### config.mk
export PLATFORM = asap7
export DESIGN_NAME = regfile_writeback
export DESIGN_NICKNAME = d
export VERILOG_FILES = /design/src/rtl/regfile_writeback.sv
export SDC_FILE = /design/constraint.sdc
export NUM_CORES = 1
export LEC_CHECK = 0
export BUFFER_PORTS_ARGS = -buffer_cell BUFx2_ASAP7_75t_R
export CAP_MARGIN = 20
export CORE_ASPECT_RATIO = 1.2
export CORE_MARGIN = 1.2
export CORE_UTILIZATION = 40
export CORNER = BC
export DETAILED_ROUTE_END_ITERATION = 12
export SYNTH_ARGS = -nofsm -noshare
export SYNTH_HDL_FRONTEND = slang
export SYNTH_SLANG_ARGS = --single-unit
### constraint.sdc
# times in ps, capacitances in fF
create_clock -name clk -period 410 [get_ports clk]
set_input_delay 41 -clock clk [delete_from_list [all_inputs] [get_ports clk]]
set_output_delay 41 -clock clk [all_outputs]
set_load 2 [all_outputs]
### src/rtl/regfile_writeback.sv
// rtl/regfile_writeback.sv - two-channel write-back buffer feeding a dual-port register file.
// Each channel queues its results in a FIFO; colliding heads are resolved by age stamp.
module regfile_writeback #(
  parameter int DEPTH   = 4,
  parameter int STAMP_W = 4
) (
  input  logic        clk,
  input  logic        rst,
  input  logic        in1_vld,
  output logic        in1_rdy,
  input  logic [2:0]  in1_reg,
  input  logic [15:0] in1_dat,
  input  logic        in2_vld,
  output logic        in2_rdy,
  input  logic [2:0]  in2_reg,
  input  logic [15:0] in2_dat,
  output logic [2:0]  cs1,
  output logic        cw1,
  output logic [15:0] cd1,
  input  logic        WT1,
  output logic [2:0]  cs2,
  output logic        cw2,
  output logic [15:0] cd2,
  input  logic        WT2,
  output logic [7:0]  pend
);

  localparam int AW = $clog2(DEPTH);

  typedef struct packed {
    logic [2:0]         r;
    logic [15:0]        d;
    logic [STAMP_W-1:0] s;
  } entry_t;

  entry_t             mem_q  [2][DEPTH];
  entry_t             mem_d  [2][DEPTH];
  logic [DEPTH-1:0]   val_q  [2];
  logic [DEPTH-1:0]   val_d  [2];
  logic [AW-1:0]      wptr_q [2];
  logic [AW-1:0]      wptr_d [2];
  logic [AW-1:0]      rptr_q [2];
  logic [AW-1:0]      rptr_d [2];
  logic [STAMP_W-1:0] stamp_q, stamp_d;

  entry_t             head   [2];
  logic [2:0]         reg_i  [2];
  logic [15:0]        dat_i  [2];
  logic [1:0]         vld_i, wt_i, rdy, head_v, push, pop, cw;
  logic [STAMP_W-1:0] age_diff;
  logic               ch1_older, collide;

  assign vld_i = {in2_vld, in1_vld};
  assign wt_i  = {WT2, WT1};
  assign reg_i[0] = in1_reg;
  assign reg_i[1] = in2_reg;
  assign dat_i[0] = in1_dat;
  assign dat_i[1] = in2_dat;

  always_comb begin
    for (int c = 0; c < 2; c++) begin
      head[c]   = mem_q[c][rptr_q[c]];
      head_v[c] = val_q[c][rptr_q[c]];
      rdy[c]    = ~(&val_q[c]);
    end
  end

  // Modular age compare keeps working across stamp wrap; a tie favours channel 1.
  always_comb begin
    age_diff  = head[0].s - head[1].s;
    ch1_older = age_diff[STAMP_W-1] | (age_diff == '0);
    collide   = (&head_v) & (head[0].r == head[1].r);
    cw[0]     = head_v[0] & ~(collide & ~ch1_older);
    cw[1]     = head_v[1] & ~(collide & ch1_older);
  end

  assign push = vld_i & rdy;
  assign pop  = cw & ~wt_i;

  always_comb begin
    mem_d   = mem_q;
    stamp_d = stamp_q;
    for (int c = 0; c < 2; c++) begin
      val_d[c]  = val_q[c];
      wptr_d[c] = wptr_q[c];
      rptr_d[c] = rptr_q[c];
      if (push[c]) begin
        mem_d[c][wptr_q[c]] = '{r: reg_i[c], d: dat_i[c], s: stamp_q};
        val_d[c][wptr_q[c]] = 1'b1;
        wptr_d[c]           = wptr_q[c] + AW'(1);
      end
      if (pop[c]) begin
        val_d[c][rptr_q[c]] = 1'b0;
        rptr_d[c]           = rptr_q[c] + AW'(1);
      end
    end
    if (|push) stamp_d = stamp_q + STAMP_W'(1);
  end

  always_ff @(posedge clk or negedge rst) begin
    if (!rst) begin
      stamp_q <= '0;
      for (int c = 0; c < 2; c++) begin
        val_q[c]  <= '0;
        wptr_q[c] <= '0;
        rptr_q[c] <= '0;
      end
    end else begin
      stamp_q <= stamp_d;
      for (int c = 0; c < 2; c++) begin
        val_q[c]  <= val_d[c];
        wptr_q[c] <= wptr_d[c];
        rptr_q[c] <= rptr_d[c];
      end
    end
  end

  // Payload storage is qualified by the valid bits, so it needs no reset.
  always_ff @(posedge clk) begin
    mem_q <= mem_d;
  end

  always_comb begin
    pend = '0;
    for (int c = 0; c < 2; c++)
      for (int i = 0; i < DEPTH; i++)
        if (val_q[c][i]) pend[mem_q[c][i].r] = 1'b1;
  end

  assign in1_rdy = rdy[0];
  assign in2_rdy = rdy[1];
  assign cw1     = cw[0];
  assign cw2     = cw[1];
  assign cs1     = cw[0] ? head[0].r : 3'd0;
  assign cd1     = cw[0] ? head[0].d : 16'd0;
  assign cs2     = cw[1] ? head[1].r : 3'd0;
  assign cd2     = cw[1] ? head[1].d : 16'd0;

endmodule

==> flow_metrics.tcl, run 1 <==
set metrics [dict create \
    status "completed" \
    grt_pass1_wl_mm 5.360 \
    hpwl_mm 2.412 \
    drc 0 \
    r2r_slack_ps 115 \
    synth_comb_area_leader "compound AO/OA/AOI/OAI gates" \
    nFillCells 1902 \
    min_period_ps 404.0 \
    cts.path.max_buffers 3 \
    rsz0062_at_grt "no" \
    critPathKind "flip-flop to primary output" \
    critPathLaunch "rptr_q[2]$_DFFE_PN0P_" \
    yosysSeqAreaShare_pct 39.10 \
    tightest_slew_ps 216.2 \
    first_global_vias 10000 \
    synth_area_leaders "DFFHQNx1 (34%), AO21x1 (8.9%), OA211x2 (7.2%)" \
    synth-xor-area-share_pct 0.8193 \
    tritoncts "built" \
    maxCapViolCount 0 \
    synth_compound_area_share_pct 28.16 \
    hp-start "in2_dat[4]" \
    syn2layout_area_growth_pct 9.850 \
    synthDominantCellAreaShare_pct 34.26 \
    ios 94 \
    final_layout_size_suffix_gt1_share_pct 31.67 \
    synth_area_leader_cell "DFFHQNx1" \
    rr_startpoint "rptr_q[2]$_DFFE_PN0P_" \
    post_drt_wl_per_cell_um 2.422 \
    htreeDepth 1 \
    finalCritPeriodShare_pct 98.53 \
    antenna_left 0 \
    rr_endpoint "val_q[4]$_DFF_PN0_" \
    arrival_ps 363 \
    placed_area_um2 163.0 \
    syn_inst 1220 \
    cts_buffers 13 \
    dieArea_um2 492.6 \
    power.total_uw 5217 \
    slew_viol_final 0 \
    synth_common_cells "DFFHQNx1 (184), AO21x1 (159), INVx1 (109)" \
    worstPathCellList "BUFx10 > AND2x2 > AO211x2 > AO221x1 > NAND2x1 > AOI21x1 > OR4x2 > OA211x2 > BUFx2" \
    initial_utilization_pct 40.83 \
    clkSinkCount 204 \
    multi_input_area_um2 82.86 \
    synth_area_per_cell_um2 0.1284 \
    fin_nets 1357 \
    setup_viol 0 \
    critPathSlowestCell "DFFASRHQNx1" \
    grt_overflow 0 \
    cp-start-kind "flip-flop" \
    clk_root_buffer_cell "BUFx8" \
    gp_congestion 0.5529 \
    worst_ep_required_time_ps 369 \
    grt_max_degree 70 \
    core_um2 383.6 \
    leakage_uw 0.1016 \
    insertion_delay_ps 63 \
    holdPathEnd "mem_q[31]$_DFFE_PP_" \
    power_density_nw_per_um2 30330 \
    r2r_cells 9 \
    vias 11470 \
    io_buffers 93 \
    avgViaCountPerCell 7.757 \
    worstPathMaxFanout 29 \
    yosys.area_share.adder_pct 0 \
    fp.dieH_um 24.07 \
    track_usage_pct 8.300 \
    synth_area_um2 156.6 \
    rows 79 \
    drtIter0Drc 294 \
    ys.warnings.count 1 \
    min_path_type "input pin to flip-flop" \
    synth-seq-cells 204 \
    register_area_um2 61.24 \
    die_w_um 20.46 \
    synth-async-reset-ratio_pct 9.804 \
    skew_ps 5.784 \
    hold_violations 0 \
    wl_mm 3.579 \
    drt_first_pass_iters 4 \
    design_area_um2 172.0 \
    n_antenna_cell 0 \
    min_path_cells 3 \
    yosysMostFrequentCell "DFFHQNx1" \
    synth-simple-area-share_pct 23.50 \
    slowest_delay_ps 51 \
    timing.fmax_mhz 2475 \
    worstSetupEndpointType "primary output" \
    ys.flop_type "DFFHQNx1" \
    ir_drop_uv 6792 \
    max_slew_margin_pct 32.43 \
    clk_pin_slew_ps 19 \
    synth_cell_types 39 \
]
==> what timing repair did <==
action,in CTS,in global routing
gates cloned,2,2
setup buffers,4,0
pin swaps,1,2
resized for setup,6,5
hold buffers,39,0
hold endpoints to repair,90,0
endpoints found under the setup margin,38,20
==> sequential cells by signal, indices dropped and copies added (netlist names) <==
register and cells:
mem_q 184, val_q 8, rptr_q 4, stamp_q 4, wptr_q 4
==> critical path: cells and delay by family, from the launching register on <==
family | cells | cell delay [ps]
AOI/OAI and AO/OA | 4 | 103
and+or+nand+nor | 3 | 90
DFF | 1 | 51
buffers and inverters | 2 | 45
==> metal layers <==
layer	track usage (%)	wire length, um
M2	20.24	1475
M3	16.89	1731
M4	1.799	307
M5	1.368	65
M6	0	0
M7	0	0
==> area by class of cell <==
type / instances / share of cell area [%]
clock inverter: 5 / 0.4661
timing repair buffer: 161 / 7.238
sequential: 204 / 35.60
inverter: 112 / 2.899
clock buffer: 17 / 2.449
tap: 158 / 2.678
tie: 20 / 0.5085
multi-input combinational: 801 / 48.17
==> where the power goes <==
part           total, uW  internal, uW  switching [uW]
combinational       2840          1390            1450
sequential          1790          1440             353
clock                585           296             288
==> stage by stage <==
step,setup TNS [ps],setup slack (ps),utilization [%],hold slack (ps),instances
floorplan,0,94.11,-,24.10,1239
global placement,0,45.82,42.49,35.50,1409
detailed placement,0,42.80,42.49,35.89,1409
CTS,-41.26,-4.331,44.75,0.6914,1476
global route,0,1.858,44.85,2.207,1478
finish,0,6.010,44.85,2.609,1478
==> how the worst max path moves through the flow <==
stage                   end  slack, ps  cells past startpoint
floorplan           cd1[10]         94                      9
global placement     cd1[9]         46                      9
detailed placement  cd1[12]         43                      9
CTS                 cd1[12]         -4                      9
global route         cs2[2]          2                      9
finish              cd1[12]          6                      9
==> logic make-up (layout without fill, tap and decap cells) <==
logic type | after synthesis | in the layout
AOI/OAI and AO/OA | 382 | 383
xor gates and xnor gates | 8 | 8
buffers and inverters | 218 | 295
DFF | 204 | 204
other | 1 | 20
and+or+nand+nor | 407 | 410
==> cells in the final DEF, fill, tap and decap left out, drive strengths merged, types with 20 or more instances in the layout <==
master,instances
NOR2,78
INV,116
AO21,159
AND2,57
AND3,102
OA211,97
OR4,41
DFFHQN,184
NAND2,89
AND4,20
AOI21,36
BUF,178
DFFASRHQN,20
AO211,23
TIEHI,20
OA21,24
Power figures use the tool's default switching activity.
==> inputs of run 2 (changes only) <==
--- a/config.mk
+++ b/config.mk
@@ -11,7 +11,9 @@
 export CORE_MARGIN = 1.2
 export CORE_UTILIZATION = 40
 export CORNER = BC
+export CTS_BUF_LIST = BUFx2_ASAP7_75t_R
 export DETAILED_ROUTE_END_ITERATION = 12
+export PLACE_DENSITY_LB_ADDON = 0.2
 export SYNTH_ARGS = -nofsm -noshare
 export SYNTH_HDL_FRONTEND = slang
 export SYNTH_SLANG_ARGS = --single-unit
==> run 2 against run 1 <==
Non-clock buffer count is 67 higher. Global-route usage rose by 0.56 points. Routed wire length is 4.4% higher. Core utilization increased by 1.5 points. Worst hold slack improved by 4.3 ps. Cell count increased by 7.4%. Clock-buffer cell count up 43. Clock skew grew 1.2 ps. Combinational power grew 6%.
==> flow_metrics.tcl, run 2 (synthesis gave the netlist of run 1 again) <==
set metrics [dict create \
    hold_violations 0 \
    vias 11960 \
    worstPathMaxFanout 8 \
    die_w_um 20.46 \
    p_switching_uw 2126 \
    fp.dieH_um 24.07 \
    mostFrequentLayoutCell "BUFx2" \
    r2r_cells 5 \
    grt_overflow 0 \
    status "completed" \
    final_layout_size_suffix_gt1_share_pct 37.02 \
    path_buf_inv 2 \
    rr_endpoint "mem_q[21]$_DFFE_PP_" \
    drt_first_pass_iters 4 \
    cp-start-kind "flip-flop" \
    clk_root_buffer_cell "BUFx2" \
    route.m4.wl_um 374 \
    critPathKind "flip-flop to primary output" \
    hpwl_mm 2.397 \
    grt_max_degree 53 \
    register_area_um2 61.24 \
    core_um2 383.6 \
    gp_congestion 0.5605 \
    multi_input_area_um2 82.93 \
    rr_startpoint "val_q[1]$_DFF_PN0_" \
    clkSinkCount 204 \
    ios 94 \
    antenna_left 0 \
    r2r_slack_ps 103 \
    slowest_delay_ps 58 \
    drtIter0Drc 247 \
    io_buffers 93 \
    internal_power_uw 3141 \
    fin_nets 1449 \
    top_regs "mem_q (184), val_q (8)" \
    min_path_type "input pin to flip-flop" \
    drc 0 \
    finalSetupTns_ps 0 \
    placed_cells 1412 \
    grt_pass1_wl_mm 5.661 \
    p_comb_share_pct 57.2 \
    min_path_cells 4 \
    finalNonFillerCells 1587 \
    skew_ps 6.957 \
    setup_viol 0 \
    regMostFlops "mem_q" \
    critPathSlowestCell "DFFASRHQNx1" \
    finalCritPeriodShare_pct 99.18 \
    holdPathEnd "mem_q[16]$_DFFE_PP_" \
    track_usage_pct 8.857 \
    arrival_ps 366 \
    tritoncts "built" \
    worstSetupEndpointType "primary output" \
    seqPwrFrac_pct 33.8 \
    insertion_delay_ps 70 \
    post_drt_wl_per_cell_um 2.354 \
    ir_drop_uv 5890 \
    power_density_nw_per_um2 29630 \
    rows 79 \
    tightest_slew_ps 173.1 \
    slew_viol_final 0 \
    nFillCells 2017 \
    hp-start "in2_dat[12]" \
    syn2layout_area_growth_pct 13.51 \
    first_global_vias 10430 \
    leakage_uw 0.1047 \
    wl_m2_mm 1.487 \
    wl_m3_mm 1.788 \
    largest_reg_flops 184 \
    worst_ep_required_time_ps 369 \
    crit_top_cell "OA211x2" \
    cts_buffers 38 \
    avgViaCountPerCell 7.539 \
    cts.path.max_buffers 3 \
    clk_pin_slew_ps 18 \
    n_antenna_cell 0 \
    p_sw_share_pct 40.36 \
    rsz0062_at_grt "yes" \
    critPathTopFamily "simple AND/OR/NAND/NOR gates" \
    maxCapViolCount 0 \
    timing.fmax_mhz 2459 \
    wl_mm 3.736 \
    initial_utilization_pct 40.83 \
    clkPwrFrac_pct 9.0 \
    min_period_ps 406.6 \
    max_slew_margin_pct 45.90 \
    final_cell_mix "BUFx2 (209), DFFHQNx1 (184), AO21x1 (159)" \
    worstPathCellList "BUFx10 > AND2x4 > AO211x2 > OA211x2 > OR4x1 > OR2x6 > OR4x2 > OA211x2 > BUFx3" \
    dieArea_um2 492.6 \
    htreeDepth 2 \
]
## run 2: changes by cell type in the layout (fill, tap and decap cells not counted), sizes merged
cell	before	now
BUF	178	288
CKINVDC	1	0
## run 2: metal layers
metal	part of all wire (%)	up-vias	global-route usage [%]
M1	-	4648	-
M2	40	6557	21.00
M3	48	677	17.66
M4	10	82	2.650
M5	2.3	0	1.862
M6	0	0	0
M7	0	-	0
## run 2: cell type report
type | instances | area share (%)
Sequential cell | 204 | 34.45
Clock buffer | 60 | 2.461
Inverter | 112 | 2.830
Timing Repair Buffer | 228 | 10.38
Clock inverter | 4 | 0.1394
Tap cell | 158 | 2.592
Tie cell | 20 | 0.4921
Multi-Input combinational cell | 801 | 46.65
## run 2: power by group through the flow
| stage | Clock [uW] | Sequential (uW) | Combinational (uW) |
|---|---|---|---|
| finish | 473 | 1780 | 3010 |
| detailed placement | 0 | 1800 | 2770 |
| CTS | 480 | 1780 | 2870 |
| global placement | 0 | 1800 | 2770 |
| floorplan | 0 | 1690 | 2470 |
| global route | 507 | 1800 | 3150 |
## run 2: worst max path at each step
stage,startpoint,endpoint,depth (start not counted)
floorplan,rptr_q[1]$_DFFE_PN0P_,cd1[10],9
global placement,rptr_q[0]$_DFFE_PN0P_,cd1[10],9
detailed placement,rptr_q[0]$_DFFE_PN0P_,cd1[4],9
CTS,rptr_q[0]$_DFFE_PN0P_,cd1[4],9
global route,rptr_q[0]$_DFFE_PN0P_,cd1[9],9
finish,rptr_q[0]$_DFFE_PN0P_,cd1[4],9
## run 2: stage by stage
step | utilization (%) | hold WS, ps | area (um2) | setup slack, ps | power [uW]
5_1_grt | 46.35 | 0.04613 | 177.8 | -7.433 | 5458
2_1_floorplan | - | 24.10 | 157.4 | 94.11 | 4161
6_report | 46.35 | 6.871 | 177.8 | 3.352 | 5267
3_5_place_dp | 42.56 | 36.04 | 163.2 | 38.12 | 4579
3_3_place_gp | 42.56 | 35.66 | 163.2 | 43.36 | 4570
4_1_cts | 45.66 | 0.6888 | 175.2 | 2.212 | 5130
## run 2: what timing repair did
item	4_1_cts	5_1_grt
pin swaps	3	28
endpoints found under the hold margin	174	3
setup buffers	5	17
gates resized for setup	16	35
hold buffers	79	3
gates cloned	5	2
endpoints found under the setup margin	38	34
## run 2: worst register-to-register path, stage delays in order, from the launching register on
cell and delay [ps]:
DFFASRHQNx1 46, BUFx3 22, OR4x1 39, AND3x1 51, NAND2x1 101, OA21x2 38
==> inputs of run 3 (changes only) <==
--- a/config.mk
+++ b/config.mk
@@ -9,7 +9,7 @@
 export CAP_MARGIN = 20
 export CORE_ASPECT_RATIO = 1.2
 export CORE_MARGIN = 1.2
-export CORE_UTILIZATION = 40
+export CORE_UTILIZATION = 54
 export CORNER = BC
 export CTS_BUF_LIST = BUFx2_ASAP7_75t_R
 export DETAILED_ROUTE_END_ITERATION = 12
==> run 3 against run 2 <==
Flip-flop and latch count unchanged. Sequential power about the same. Routed wire length decreased by 7.2%. Non-clock buffer count decreased by 11. Critical path type unchanged. Critical endpoint is now cd1[2].
==> flow_metrics.tcl, run 3 (synthesis gave the netlist of run 1 again) <==
set metrics [dict create \
    finalNonFillerCells 1552 \
    route.m4.wl_um 332 \
    slowest_delay_ps 53 \
    power_density_nw_per_um2 29540 \
    fin_nets 1436 \
    critPathTopFamily "simple AND/OR/NAND/NOR gates" \
    core_um2 284.5 \
    largest_reg_flops 184 \
    nFillCells 1544 \
    leakage_uw 0.1028 \
    slew_viol_final 0 \
    drtIter0Drc 240 \
    ios 94 \
    wl_m2_mm 1.299 \
    ir_drop_uv 9241 \
    first_global_vias 10610 \
    p_comb_share_pct 56.8 \
    top_regs "mem_q (184), val_q (8)" \
    r2r_slack_ps 111 \
    min_period_ps 403.9 \
    tritoncts "built" \
    clkSinkCount 204 \
    skew_ps 6.119 \
    cp-start-kind "flip-flop" \
    finalCritPeriodShare_pct 98.52 \
    status "completed" \
    arrival_ps 363 \
    rsz0062_at_grt "yes" \
    min_path_type "input pin to flip-flop" \
    wl_m3_mm 1.754 \
    critPathSlowestCell "DFFASRHQNx1" \
    seqPwrFrac_pct 34.4 \
    grt_pass1_wl_mm 5.331 \
    worstSetupEndpointType "primary output" \
    internal_power_uw 3090 \
    dieArea_um2 377.8 \
    insertion_delay_ps 66 \
    initial_utilization_pct 55.04 \
    drt_first_pass_iters 4 \
    antenna_left 0 \
    track_usage_pct 10.75 \
    n_antenna_cell 0 \
    grt_max_degree 65 \
    path_buf_inv 2 \
    syn2layout_area_growth_pct 12.16 \
    avgViaCountPerCell 7.630 \
    drc 0 \
    worstPathCellList "BUFx10 > AND2x2 > AO211x2 > OA211x2 > OR4x1 > OR2x6 > OR4x2 > OA211x2 > BUFx3" \
    placed_cells 1386 \
    hold_slack_ps 6.402 \
    p_sw_share_pct 40.45 \
    die_w_um 17.95 \
    rows 68 \
    max_slew_margin_pct 48.94 \
    p_switching_uw 2099 \
    timing.fmax_mhz 2476 \
    clk_pin_slew_ps 20 \
    post_drt_wl_per_cell_um 2.234 \
    clk_root_buffer_cell "BUFx2" \
    hold_violations 0 \
    tightest_slew_ps 163.4 \
    mostFrequentLayoutCell "BUFx2" \
    setup_viol 0 \
    wl_mm 3.467 \
    crit_top_cell "OA211x2" \
    maxCapViolCount 0 \
    hpwl_mm 2.222 \
    grt_overflow 0 \
    io_buffers 93 \
    htreeDepth 2 \
    clkPwrFrac_pct 8.9 \
    cts_buffers 37 \
    worst_ep_required_time_ps 369 \
    cts.path.max_buffers 3 \
    worstPathMaxFanout 11 \
    gp_congestion 0.5545 \
    finalSetupTns_ps 0 \
    fp.dieH_um 21.05 \
    vias 11840 \
    regMostFlops "mem_q" \
    critPathKind "flip-flop to primary output" \
    final_cell_mix "BUFx2 (217), DFFHQNx1 (184), AO21x1 (159)" \
    final_layout_size_suffix_gt1_share_pct 36.44 \
]
## run 3: cell count changes in the layout (fill, tap and decap cells not counted), sizes merged
cell / delta
BUF: -14
INV: +2
OR4: -1
## run 3: layout make-up
type / count / area, um2 / area share (%)
Clock buffer: 57 / 4.155 / 2.366
Clock inverter: 6 / 0.3353 / 0.1909
Inverter: 112 / 5.088 / 2.897
Multi-Input combinational cell: 800 / 82.92 / 47.21
Sequential cell: 204 / 61.24 / 34.86
Tap cell: 136 / 3.966 / 2.258
Tie cell: 20 / 0.8748 / 0.4981
Timing Repair Buffer: 217 / 17.07 / 9.720
## run 3: final timing paths
kind,start,end,cells past startpoint
max,rptr_q[0]$_DFFE_PN0P_,cd1[2],9
min,in2_vld,wptr_q[0]$_DFFE_PN0P_,3
min in group asynchronous,rst,stamp_q[1]$_DFFE_PN0P_,4
max in group asynchronous,rst,val_q[0]$_DFF_PN0_,4
max reg2reg,rptr_q[0]$_DFFE_PN0P_,val_q[6]$_DFF_PN0_,9
min reg2reg,mem_q[118]$_DFFE_PP_,mem_q[118]$_DFFE_PP_,1
## run 3: stage by stage
step	power, uW	cell area (um2)	setup slack, ps	utilization [%]
after floorplan	4161	157.4	94.11	-
after global placement	4530	162.2	29.57	56.99
after CTS	5069	171.8	3.273	60.39
final	5189	175.6	6.052	61.73
after detailed placement	4550	162.2	24.33	56.99
after global routing	5367	175.6	-5.517	61.73
## run 3: power groups by stage
stage / logic (uW) / clock network (uW) / registers [uW]
after floorplan: 2470 / 0 / 1690
after CTS: 2830 / 462 / 1780
final: 2950 / 460 / 1780
after global placement: 2730 / 0 / 1800
after detailed placement: 2740 / 0 / 1810
after global routing: 3070 / 489 / 1810
## run 3: metal layers
metal | share of wire [%] | global-route usage [%] | vias to the layer above
M1 | - | - | 4619
M2 | 37 | 24.17 | 6429
M3 | 51 | 22.93 | 701
M4 | 9.6 | 2.674 | 93
M5 | 2.3 | 2.161 | 0
M6 | 0 | 0 | 0
M7 | 0 | 0 | -
## run 3: repair_timing
action                     CTS  global route
hold endpoints to repair   163            60
hold buffers                50            32
setup endpoints to repair   38            37
cloned                       5             2
pin swaps                    3             7
gates resized for setup     19            22
setup buffers                5             9
## run 3: worst min-delay path: cells and delay by family
kind	cells	cell delay [ps]
xor+xnor	1	20
simple gates	1	12
buf+inv	1	13
